## config.mk

```make
export PLATFORM = asap7
export DESIGN_NAME = aukv_uart_rx
export DESIGN_NICKNAME = d
export VERILOG_FILES = /design/src/rtl/aukv_uart_rx.sv
export SDC_FILE = /design/constraint.sdc
export NUM_CORES = 1
export LEC_CHECK = 0
export BUFFER_PORTS_ARGS = -buffer_cell BUFx2_ASAP7_75t_R
export CORE_MARGIN = 0.5
export CORE_UTILIZATION = 50
export CORNER = TC
export DETAILED_ROUTE_END_ITERATION = 16
export PLACE_DENSITY = 0.7
export RECOVER_POWER = 50
export REMOVE_ABC_BUFFERS = 1
export SLEW_MARGIN = 20
export SYNTH_ARGS = -nofsm -noshare
export SYNTH_HDL_FRONTEND = slang
export SYNTH_SLANG_ARGS = --single-unit
```

## constraint.sdc

```tcl
# times in ps, capacitances in fF
create_clock -name i_clk -period 820 [get_ports i_clk]
set_clock_uncertainty 5 [all_clocks]
set_input_delay 0 -clock i_clk [delete_from_list [all_inputs] [get_ports i_clk]]
set_output_delay 0 -clock i_clk [all_outputs]
set_load 2 [all_outputs]
```

## src/rtl/aukv_uart_rx.sv

```systemverilog
// aukv_uart_rx: UART 8N1 receiver.
// A 2-flop synchroniser feeds a mid-bit sampling FSM. Each received byte is
// placed in a one-entry holding register and presented on a valid/ready
// interface. A bad stop bit produces a frame-error pulse. A byte that arrives
// while the holding register is still full produces an overrun pulse.
module aukv_uart_rx #(
  parameter int CLKS_PER_BIT = 434
) (
  input  logic       i_clk,
  input  logic       i_rst,
  input  logic       i_rx,
  output logic [7:0] o_data,
  output logic       o_valid,
  input  logic       i_ready,
  output logic       o_frame_err,
  output logic       o_overrun,
  output logic       o_busy
);

  localparam int CW = $clog2(CLKS_PER_BIT);
  localparam logic [CW-1:0] C_LAST = CW'(CLKS_PER_BIT - 1);
  // The start bit is confirmed half a bit time after its falling edge, so
  // every later sample falls in the middle of its bit.
  localparam logic [CW-1:0] H_LAST = CW'(CLKS_PER_BIT / 2 - 1);

  localparam logic [2:0] S_IDLE  = 3'd0;
  localparam logic [2:0] S_START = 3'd1;
  localparam logic [2:0] S_DATA  = 3'd2;
  localparam logic [2:0] S_STOP  = 3'd3;
  localparam logic [2:0] S_BREAK = 3'd4;

  logic          sync1_q, sync2_q;
  logic [2:0]    state_q, state_d;
  logic [CW-1:0] cnt_q, cnt_d;
  logic [2:0]    bit_q, bit_d;
  logic [7:0]    shift_q, shift_d;
  logic [7:0]    data_q, data_d;
  logic          valid_q, valid_d;
  logic          ferr_q, ferr_d;
  logic          ovr_q, ovr_d;
  logic          busy_q, busy_d;
  logic          deliver, load;

  // Two-flop synchroniser. It resets to the idle (high) line level.
  always_ff @(posedge i_clk or posedge i_rst) begin
    if (i_rst) begin
      sync1_q <= 1'b1;
      sync2_q <= 1'b1;
    end else begin
      sync1_q <= i_rx;
      sync2_q <= sync1_q;
    end
  end

  // Next-state logic for the receive FSM, bit counter and shift register.
  always_comb begin
    state_d = state_q;
    cnt_d   = cnt_q;
    bit_d   = bit_q;
    shift_d = shift_q;
    deliver = 1'b0;
    ferr_d  = 1'b0;
    case (state_q)
      S_IDLE: begin
        if (!sync2_q) begin
          state_d = S_START;
          cnt_d   = '0;
        end
      end
      S_START: begin
        if (cnt_q == H_LAST) begin
          cnt_d = '0;
          if (!sync2_q) begin
            state_d = S_DATA;
            bit_d   = 3'd0;
          end else begin
            state_d = S_IDLE;  // the low level was a glitch, not a start bit
          end
        end else begin
          cnt_d = cnt_q + CW'(1);
        end
      end
      S_DATA: begin
        if (cnt_q == C_LAST) begin
          cnt_d          = '0;
          shift_d[bit_q] = sync2_q;
          bit_d          = bit_q + 3'd1;
          if (bit_q == 3'd7) state_d = S_STOP;
        end else begin
          cnt_d = cnt_q + CW'(1);
        end
      end
      S_STOP: begin
        if (cnt_q == C_LAST) begin
          cnt_d = '0;
          if (sync2_q) begin
            deliver = 1'b1;
            state_d = S_IDLE;
          end else begin
            ferr_d  = 1'b1;
            state_d = S_BREAK;
          end
        end else begin
          cnt_d = cnt_q + CW'(1);
        end
      end
      S_BREAK: begin
        // Wait for the line to return high, so a held-low line (break)
        // does not start a new frame over and over.
        if (sync2_q) state_d = S_IDLE;
      end
      default: state_d = S_IDLE;
    endcase
  end

  // Holding register. A byte is loaded when the slot is empty or is being
  // emptied in the same cycle. Otherwise the new byte is dropped and an
  // overrun is flagged.
  always_comb begin
    load    = deliver & (~valid_q | i_ready);
    ovr_d   = deliver & valid_q & ~i_ready;
    data_d  = load ? shift_q : data_q;
    valid_d = load ? 1'b1 : ((valid_q & i_ready) ? 1'b0 : valid_q);
    busy_d  = (state_d != S_IDLE);
  end

  // Register the FSM, datapath and output flags.
  always_ff @(posedge i_clk or posedge i_rst) begin
    if (i_rst) begin
      state_q <= S_IDLE;
      cnt_q   <= '0;
      bit_q   <= 3'd0;
      shift_q <= 8'h00;
      data_q  <= 8'h00;
      valid_q <= 1'b0;
      ferr_q  <= 1'b0;
      ovr_q   <= 1'b0;
      busy_q  <= 1'b0;
    end else begin
      state_q <= state_d;
      cnt_q   <= cnt_d;
      bit_q   <= bit_d;
      shift_q <= shift_d;
      data_q  <= data_d;
      valid_q <= valid_d;
      ferr_q  <= ferr_d;
      ovr_q   <= ovr_d;
      busy_q  <= busy_d;
    end
  end

  assign o_data      = data_q;
  assign o_valid     = valid_q;
  assign o_frame_err = ferr_q;
  assign o_overrun   = ovr_q;
  assign o_busy      = busy_q;

endmodule

```

==> results by group, run 1 <==
Worst setup path
  – Reg2reg start: sync2_q
  – Critical path peak fanout: 15
  – Crit path cell chain: INVx1 -> AO211x2 -> OR5x1 -> XOR2x2 -> AND2x2
  – CP peak stage delay: 104 ps
  – FF-to-FF path depth: 5
  – Worst Setup Start Kind: flop
  – CP endpoint kind: flop
  – FF-to-FF End: cnt_q[8]
  – Arr. time, crit path: 344 ps
  – Critical path type: flop to flop
  – R2r setup slk: 506 ps
  – CP max-delay cell: DFFASRHQNx1
  – Crit path required time: 850 ps

Power
  – Sw Ratio: 29.6%
  – Net Sw Power: 0.0200 mW
  – Final Power: 0.0676 mW
  – Combinational power share: 5.2%
  – Max VDD drop: 477 uV
  – Part of the power in registers: 51.9%
  – Share of power burned in the clock network: 43.0%
  – Leak: 25.8 nW
  – Internal power: 0.0476 mW
  – Pwr Density: 2030 nW/um^2

Floorplanning
  – Die area: 73.0 um^2
  – Top Ports: 16
  – Die height: 8.54 um
  – Core ar.: 54.3 um^2
  – FP Rows: 27
  – Initial Utilization: 52.4%
  – Die X: 8.54 um

STA
  – Max_slew headroom: 44.0%
  – Min Tclk post-route: 314 ps
  – Setup TNS: 0 ps
  – Final setup viols: 0
  – RSZ-0062 raised after global routing: false
  – Final period utilization: 38.3%
  – Setup WS post-layout: 506 ps
  – Fin. max-slew vios: 0
  – Final hold vios: 0
  – Slew @ Worst Pin: 179 ps
  – Hold Slack: 5.88 ps
  – Max frequency: 3180 MHz

Logic synthesis
  – Largest cells by area after synthesis: DFFASRHQNx1 49%, AOI21x1 7.0%, AND2x2 5.2%
  – Syn. warnings: 1
  – Netlist area before placement: 28.4 um^2
  – Top-area cell type share of the netlist area: 49.3%
  – Post-synthesis sequential area ratio: 49.3%
  – Post-synth top area cell: DFFASRHQNx1
  – Post-Syn Instances: 190
  – Top_reg_cell synth: DFFASRHQNx1
  – Synth Register Bits: 37
  – Commonest cells in the netlist: 37 x DFFASRHQNx1, 25 x INVx1, 17 x AND2x2, 17 x AOI21x1, 13 x AND3x1
  – Yosys cell types: 35
  – Mapped Avg Cell Area: 0.150 um^2
  – Top-count cell post-synth: DFFASRHQNx1
  – FFs w/ async S/R, synth: 100%

CTS
  – Clock Latency Late Sink: 52 ps
  – H-tree Lvls: 2
  – Clock tree root buffer cell: BUFx2
  – CTS max path bufs: 2
  – CTS Buf Count: 5
  – Clock transition at the registers of the reported paths: 33 ps
  – Post-CTS Setup Inserts: 0
  – CTS Sinks: 37
  – TritonCTS clock tree: built

Global route
  – Overflow after GRT: 0
  – Vias in the first global route: 1706
  – Total GRT Usage: 8.22%
  – First-pass GRT wire length: 730 um
  – Largest net degree at the start of global routing: 38

Place
  – Post-place setup slack: 519 ps
  – Number of port buffers: 15
  – Final GP Congestion: 0.518
  – DP Wirelength: 317 um

Hold path
  – Worst Hold End: sync1_q
  – Min-delay worst type: input port to flop
  – Cells on Worst Hold Path: 5
  – Hold path startpoint: i_rx

Route
  – Initial DRC Count: 45
  – Vias post-DR: 1947
  – Vias per inst: 6.38
  – Drt wl/cell: 1.46 um
  – Routed Antenna Nets: 0
  – Routed WL: 446 um
  – DR DRC count: 0
  – Pre-antenna DRT Iters: 3

Finish
  – Fin util: 61.3%
  – Share of cells above drive strength 1: 28.3%
  – Synth-to-Final Area Change: 17.1%
  – Final #Nets: 254
  – # diodes: 0

Run status
  – Status: complete, no violations

Flow run
  – Max cap viols: 0
## routing by layer
| metal | routed length (um) | track usage [%] | vias up |
|---|---|---|---|
| M1 | - | - | 740 |
| M2 | 169 | 19.1 | 1097 |
| M3 | 229 | 16.4 | 97 |
| M4 | 35 | 1.84 | 13 |
| M5 | 11 | 2.85 | 0 |
| M6 | 0 | 0 | 0 |
| M7 | 0 | 0 | - |
## flip-flops by register name (all words and copies together), names as in the netlist
register and count:
o_frame_err 1, o_data 8, sync2_q 1, o_overrun 1
shift_q 8, o_valid 1, state_q 3, sync1_q 1
o_busy 1, bit_q 3, cnt_q 9
## logic make-up (layout without fill, tap and decap cells)
| group | Yosys count | after routing | synth area share [%] |
|---|---|---|---|
| AND/OR/NAND/NOR | 78 | 78 | 26.7 |
| flip-flops | 37 | 37 | 49.3 |
| buffers and inverters | 34 | 59 | 6.82 |
| AO/OA/AOI/OAI | 37 | 37 | 15.4 |
| other | 1 | 37 | 0.154 |
| XOR/XNOR | 3 | 3 | 1.69 |
## final cells by class
cell class	count	area, um^2
Timing Repair Buffer	25	1.82
Tie cell	37	1.62
Multi-Input combinational cell	118	12.4
Tap cell	54	1.57
Sequential cell	37	14.0
Clock inverter	1	0.0729
Clock buffer	7	0.612
Inverter	26	1.15
Fill cell	311	21.0
## worst max-delay path by stage
stage,cells past startpoint,slack [ps],to,startpoint
after floorplan,5,535,cnt_q[8],sync2_q
after global placement,5,521,cnt_q[8],sync2_q
after detailed placement,5,519,cnt_q[8],sync2_q
after CTS,5,511,cnt_q[8],sync2_q
after global routing,5,501,cnt_q[8],sync2_q
final,5,506,cnt_q[8],sync2_q
## per-stage QoR
stage               std cells  area, um^2
CTS                       305        33.3
floorplan                 218        29.2
finish                    305        33.3
detailed placement        288        32.0
global placement          288        32.0
global route              305        33.3
## critical path: cells and delay by family (launching register included)
| family | cells | cell delay [ps] |
|---|---|---|
| and+or+nand+nor | 2 | 74 |
| AOI/OAI and AO/OA | 1 | 40 |
| buffers and inverters | 1 | 33 |
| DFF | 1 | 104 |
| xor gates and xnor gates | 1 | 37 |
## power groups by stage
stage / registers (mW) / logic [mW] / clock network (mW)
floorplan: 0.0363 / 0.00222 / 0
global placement: 0.0364 / 0.00281 / 0
detailed placement: 0.0364 / 0.00282 / 0
CTS: 0.0351 / 0.00346 / 0.0298
global route: 0.0351 / 0.00380 / 0.0309
finish: 0.0351 / 0.00348 / 0.0290
## cells in the final DEF, fill, tap and decap left out, types with 2 or more instances in the layout
cell type    instances
OR3x1                9
AOI21x1             17
OR4x1                4
AO221x1              2
AND3x1              13
TIEHIx1             37
XNOR2x2              2
OR5x1                2
OA211x2              2
INVx1               25
BUFx2               31
OR4x2                5
AND2x2              17
AND4x1               2
NAND3x1              2
NAND2x1              7
OA21x2               4
OR2x2                3
AND5x1               6
NOR2x1               5
DFFASRHQNx1         37
OAI21x1              5
AO21x1               4
## what timing repair did
item / CTS / global route
hold endpoints to repair: 40 / 0
resized for setup: 0 / 0
hold buffers: 9 / 0
No activity file was read; power rests on OpenSTA's default activity.
==> inputs of run 2 (changes only) <==
==> constraint.sdc (replaced) <==
# times in ps, capacitances in fF
create_clock -name i_clk -period 295 [get_ports i_clk]
set_clock_uncertainty 5 [all_clocks]
set_input_delay 0 -clock i_clk [delete_from_list [all_inputs] [get_ports i_clk]]
set_output_delay 0 -clock i_clk [all_outputs]
set_load 2 [all_outputs]
==> run 2 against run 1 <==
Net effect: critical path depth did not move; global-route usage rose by 0.79 points; worst setup slack lost 500 ps; clock-buffer cell count is the same; sequential power grew to 2.8 times the previous value; design area rose by 2.1%; maximum frequency is 9.6% higher; register-to-register slack lost 500 ps; sequential cell count stayed put; critical path type unchanged.
==> results by group, run 2 (synthesis gave the netlist of run 1 again) <==
Run status
  – Status: complete, no violations

Power
  – Final Power: 0.185 mW (+170%)
  – Combinational power share: 5.9% (+0.7 points)
  – Max VDD drop: 1600 uV (+230%)
  – Leak: 27.4 nW (+6.2%)
  – Share of power burned in the clock network: 41.8% (-1.2 points)
  – Net Sw Power: 0.0538 mW (+170%)
  – Sw Ratio: 29.1% (-0.57 points)
  – Part of the power in registers: 52.3% (+0.4 points)
  – Internal power: 0.131 mW (+180%)
  – Pwr Density: 5440 nW/um^2 (+170%)

Finish
  – Max FFs per register: 9 (unchanged)
  – Share of cells above drive strength 1: 30.9% (+2.6 points)
  – Synth-to-Final Area Change: 19.6%
  – # diodes: 0 (unchanged)
  – Final #Nets: 263 (+3.5%)
  – Non-filler cells, final: 313 (+2.6%)
  – Most frequent cells in the layout: 37 x DFFASRHQNx1, 37 x TIEHIx1, 32 x BUFx2, 25 x INVx1
  – Fin util: 62.6% (+1.3 points)
  – Top reg by flops: cnt_q
  – Post-route cell area: 34.0 um^2 (+2.1%)

Route
  – Vias per inst: 6.17 (-3.4%)
  – Initial DRC Count: 28 (-38%)
  – WL M3: 239 um (+4.4%)
  – Routed Antenna Nets: 0 (unchanged)
  – Routed WL: 460 um (+3.1%)
  – Uppermost layer routed: M5
  – Vias post-DR: 1930 (-0.87%)
  – Drt wl/cell: 1.47 um (+0.50%)
  – DR DRC count: 0 (unchanged)
  – Wire length on M4: 32 um (-8.6%)
  – Routed length on M2: 180 um (+6.5%)
  – Pre-antenna DRT Iters: 4 (+1)

Global route
  – Total GRT Usage: 9.01% (+0.79 points)
  – Overflow after GRT: 0 (unchanged)
  – First-pass GRT wire length: 808 um (+11%)
  – Vias in the first global route: 1808 (+6.0%)
  – Largest net degree at the start of global routing: 16 (-58%)

Floorplanning
  – Die height: 8.54 um (unchanged)
  – FP Rows: 27 (unchanged)
  – Die area: 73.0 um^2 (unchanged)
  – Initial Utilization: 52.4% (unchanged)
  – Top Ports: 16 (unchanged)
  – Die X: 8.54 um (unchanged)
  – Core ar.: 54.3 um^2 (unchanged)

Worst setup path
  – Crit path cell chain: AND2x2 -> AO211x2 -> OR5x1 -> XOR2x2 -> AND2x2
  – CP peak stage delay: 79 ps (-25 ps)
  – Worst Setup Start Kind: flop
  – Buf/Inv on CP: 0 (-1)
  – CP most frequent cell: AND2x2
  – Crit path required time: 326 ps (-524 ps)
  – Critical path type: flop to flop
  – CP max-delay cell: DFFASRHQNx1
  – Critical path peak fanout: 8 (-7)
  – Arr. time, crit path: 318 ps (-26 ps)
  – Top delay family on crit path: simple AND/OR/NAND/NOR gates
  – CP endpoint kind: flop

STA
  – Max frequency: 3490 MHz (+9.6%)
  – Max_slew headroom: 57.0% (+13 points)
  – Setup TNS: 0 ps (unchanged)
  – Final setup viols: 0 (unchanged)
  – RSZ-0062 raised after global routing: false
  – Final hold vios: 0 (unchanged)
  – Slew @ Worst Pin: 138 ps (-41.7 ps)
  – Fin. max-slew vios: 0 (unchanged)
  – Min Tclk post-route: 287 ps (-27.5 ps)
  – Setup WS post-layout: 8.18 ps (-497 ps)
  – Hold Slack: 3.52 ps (-2.36 ps)
  – Final period utilization: 97.2% (+59 points)

Place
  – DP Wirelength: 353 um (+11%)
  – Number of port buffers: 15 (unchanged)
  – Post-place setup slack: 8.11 ps (-511 ps)
  – Dpl cell area: 32.8 um^2 (+2.5%)
  – Placed cells: 297 (+3.1%)
  – Final GP Congestion: 0.524 (+1.3%)

CTS
  – CTS max path bufs: 2 (unchanged)
  – H-tree Lvls: 2 (unchanged)
  – Clock tree root buffer cell: BUFx2
  – CTS Sinks: 37 (unchanged)
  – CTS Buf Count: 5 (unchanged)
  – Post-CTS Setup Inserts: 0 (unchanged)
  – TritonCTS clock tree: built
  – Clock Latency Late Sink: 51 ps (about the same)
  – Clock transition at the registers of the reported paths: 32 ps (about the same)

Flow run
  – Max cap viols: 0 (unchanged)

Hold path
  – Min-delay worst type: input port to flop
-- run 2: cell count changes in the layout (fill, tap and decap cells not counted), sizes merged --
| cell | change |
|---|---|
| INV | -1 |
| BUF | +9 |
-- run 2: layout make-up --
type                       instances  area, um^2
tie                               37        1.62
multi-input combinational        118        12.5
fill                             306        20.3
timing repair buffer              34        2.60
sequential                        37        14.0
tap                               54        1.57
clock buffer                       7       0.612
inverter                          26        1.15
-- run 2: worst paths after layout --
kind                            slack, ps       start  cells past startpoint         end
max in group asynchronous             188       i_rst                      5  shift_q[1]
worst min-delay path                    4     i_ready                      5     o_valid
worst max register to register          8  state_q[0]                      5    cnt_q[8]
worst min register to register         41     sync1_q                      1     sync2_q
min in group asynchronous               4       i_rst                      4  shift_q[2]
worst max-delay path                    8  state_q[0]                      5    cnt_q[8]
-- run 2: routing by layer --
layer / vias to the layer above / global-route usage (%)
M6: 0 / 0
M5: 0 / 2.23
M3: 99 / 18.8
M1: 757 / -
M2: 1063 / 20.6
M4: 11 / 2.25
M7: - / 0
-- run 2: power by group through the flow --
stage               Combinational, mW  Clock [mW]  Sequential [mW]
floorplan                     0.00615           0            0.101
global placement              0.00929           0            0.100
detailed placement            0.00929           0            0.100
CTS                            0.0110      0.0779           0.0969
global route                   0.0120      0.0817           0.0968
finish                         0.0110      0.0773           0.0969
-- run 2: repair_timing --
item | in CTS | in global routing
resized for setup | 0 | 1
endpoints found under the setup margin | 0 | 1
hold buffers | 9 | 0
endpoints found under the hold margin | 16 | 0
-- run 2: worst register-to-register path, delay by kind of cell (launching register included) --
| family | cells | stage delay, ps |
|---|---|---|
| and+or+nand+nor | 3 | 114 |
| DFF | 1 | 79 |
| xor gates and xnor gates | 1 | 37 |
| AOI/OAI and AO/OA | 1 | 36 |
==> inputs of run 3 (changes only) <==
--- a/config.mk
+++ b/config.mk
@@ -6,6 +6,7 @@
 export NUM_CORES = 1
 export LEC_CHECK = 0
 export BUFFER_PORTS_ARGS = -buffer_cell BUFx2_ASAP7_75t_R
+export CORE_ASPECT_RATIO = 1.5
 export CORE_MARGIN = 0.5
 export CORE_UTILIZATION = 50
 export CORNER = TC
==> run 3 against run 2 <==
Net effect: critical endpoint is now shift_q[3]; worst setup slack worse by 0.21 ps; highest routed layer unchanged; wire length is 0.22% lower; hold slack worse by 1.4 ps; first-iteration DRC count is 110% higher.
==> results by group, run 3 (synthesis gave the netlist of run 1 again) <==
Flow run
  – Max cap viols: 0 (unchanged)

Global route
  – Largest net degree at the start of global routing: 38 (+22)
  – First-pass GRT wire length: 799 um (-1.1%)
  – GRT busiest layer: M3
  – Routing usage on M3: 21.6% (+2.8 points)
  – M2 Usage GRT: 16.6% (-4.0 points)
  – M4 usage: 1.63% (-0.62 points)
  – Vias in the first global route: 1835 (+1.5%)
  – Overflow after GRT: 0 (unchanged)
  – Total GRT Usage: 8.82% (-0.19 points)

Finish
  – Non-filler cells, final: 327 (+4.5%)
  – Max FFs per register: 9 (unchanged)
  – Share of cells above drive strength 1: 30.5% (-0.39 points)
  – Fin util: 61.7% (-0.90 points)
  – Most frequent cells in the layout: 37 x DFFASRHQNx1, 37 x TIEHIx1, 31 x BUFx2, 25 x INVx1
  – # diodes: 0 (unchanged)
  – Top reg by flops: cnt_q
  – Synth-to-Final Area Change: 21.6%
  – Final #Nets: 262 (-0.38%)

CTS
  – H-tree Lvls: 2 (unchanged)
  – Post-CTS Setup Inserts: 0 (unchanged)
  – CTS Sinks: 37 (unchanged)
  – Clock tree root buffer cell: BUFx2
  – Post-CTS Resized: 0 (unchanged)
  – TritonCTS clock tree: built
  – Clock Latency Late Sink: 52 ps (about the same)
  – CTS Buf Count: 5 (unchanged)
  – CTS max path bufs: 2 (unchanged)
  – Clock transition at the registers of the reported paths: 36 ps (+3 ps)

Floorplanning
  – Top Ports: 16 (unchanged)
  – Die height: 10.2 um (+20%)
  – Die area: 73.3 um^2 (+0.43%)
  – Die X: 7.16 um (-16%)
  – Core ar.: 56.0 um^2 (+3.1%)
  – FP Rows: 34 (+26%)
  – Initial Utilization: 50.8% (-1.6 points)

Worst setup path
  – CP max-delay cell: DFFASRHQNx1
  – Buf/Inv on CP: 0 (unchanged)
  – R2r setup slk: 8 ps (about the same)
  – Top delay family on crit path: simple AND/OR/NAND/NOR gates
  – Crit path required time: 324 ps (-2 ps)
  – CP endpoint kind: flop
  – CP most frequent cell: OR3x1
  – Critical path peak fanout: 9 (+1)
  – Crit path cell chain: OR2x2 -> OR3x1 -> OR3x1 -> OR4x1 -> AOI21x1
  – CP peak stage delay: 72 ps (-7 ps)
  – Worst Setup Start Kind: flop
  – Arr. time, crit path: 316 ps (-2 ps)
  – Reg2reg start: cnt_q[8]
  – FF-to-FF End: shift_q[3]
  – FF-to-FF path depth: 5 (unchanged)
  – Critical path type: flop to flop

Route
  – Initial DRC Count: 59 (+110%)
  – Drt wl/cell: 1.40 um (-4.5%)
  – Pre-antenna DRT Iters: 3 (-1)
  – Wire length on M4: 21 um (-34%)
  – Routed Antenna Nets: 0 (unchanged)
  – Vias per inst: 5.86 (-5.0%)
  – WL M3: 274 um (+15%)
  – DR DRC count: 0 (unchanged)
  – Routed WL: 459 um (-0.22%)
  – Routed length on M2: 154 um (-14%)
  – Vias post-DR: 1916 (-0.73%)

Power
  – Part of the power in registers: 47.4% (-4.9 points)
  – Leak: 27.7 nW (+0.93%)
  – Sw Ratio: 27.6% (-1.5 points)
  – Combinational power share: 5.3% (-0.6 points)
  – Max VDD drop: 1890 uV (+18%)
  – Share of power burned in the clock network: 47.4% (+5.6 points)
  – Net Sw Power: 0.0564 mW (+4.8%)
  – Pwr Density: 5910 nW/um^2 (+8.6%)
  – Internal power: 0.148 mW (+13%)

Hold path
  – Min-delay worst type: input port to flop
  – Cells on Worst Hold Path: 5 (unchanged)
  – Worst Hold End: o_valid
  – Hold path startpoint: i_ready

STA
  – RSZ-0062 raised after global routing: false
  – Max_slew headroom: 47.9% (-9.1 points)
  – Fin. max-slew vios: 0 (unchanged)
  – Max frequency: 3480 MHz (about the same)
  – Min Tclk post-route: 287 ps (+0.205 ps)
  – Final period utilization: 97.3% (about the same)
  – Setup TNS: 0 ps (unchanged)
  – Final hold vios: 0 (unchanged)
  – Slew @ Worst Pin: 167 ps (+29.0 ps)
  – Final setup viols: 0 (unchanged)

Place
  – Final GP Congestion: 0.497 (-5.2%)
  – Number of port buffers: 15 (unchanged)
  – DP Wirelength: 343 um (-2.9%)
  – Placed cells: 310 (+4.4%)

Run status
  – Status: complete, no violations
==> run 3: how the worst max path moves through the flow <==
stage	start	endpoint	depth (start not counted)
after floorplan	sync2_q	cnt_q[8]	5
after CTS	cnt_q[8]	shift_q[3]	5
final	cnt_q[8]	shift_q[3]	5
after detailed placement	cnt_q[8]	shift_q[3]	5
after global routing	cnt_q[8]	shift_q[1]	5
after global placement	cnt_q[8]	shift_q[3]	5
==> run 3: area by class of cell <==
| cell class | count | area (um^2) |
|---|---|---|
| timing repair buffer | 33 | 2.52 |
| multi-input combinational | 118 | 12.4 |
| clock buffer | 8 | 0.846 |
| tap | 68 | 1.98 |
| sequential | 37 | 14.0 |
| tie | 37 | 1.62 |
| inverter | 26 | 1.15 |
| fill | 319 | 21.4 |
==> run 3: power groups by stage <==
stage	registers [mW]	logic, mW	clock network (mW)
after global routing	0.0967	0.0118	0.102
after floorplan	0.101	0.00615	0
after global placement	0.100	0.00898	0
final	0.0968	0.0108	0.0969
after detailed placement	0.100	0.00905	0
after CTS	0.0968	0.0108	0.0983
==> run 3: per-stage QoR <==
step | cell area (um^2) | setup WS [ps] | hold slack [ps] | power (mW)
floorplan | 29.2 | 9.91 | -15.4 | 0.107
global placement | 33.1 | 13.3 | 0.343 | 0.109
detailed placement | 33.1 | 10.6 | 0.569 | 0.109
CTS | 34.6 | 8.56 | 1.47 | 0.206
global route | 34.6 | 2.39 | 0.317 | 0.210
finish | 34.6 | 7.97 | 2.10 | 0.204
==> run 3: what timing repair did <==
action / in CTS / in global routing
hold buffers: 9 / 0
endpoints found under the setup margin: 0 / 0
hold endpoints to repair: 40 / 0
==> run 3: metal layers <==
layer	part of all wire (%)	up-vias
M1	-	756
M3	60	74
M6	0	0
M7	0	-
M5	2.0	0
M2	34	1073
M4	4.6	13
==> run 3: worst reg2reg max path: stages (launching register included) <==
cell and delay [ps]:
DFFASRHQNx1 72, OR2x2 32, OR3x1 38, OR3x1 54
OR4x1 54, AOI21x1 15
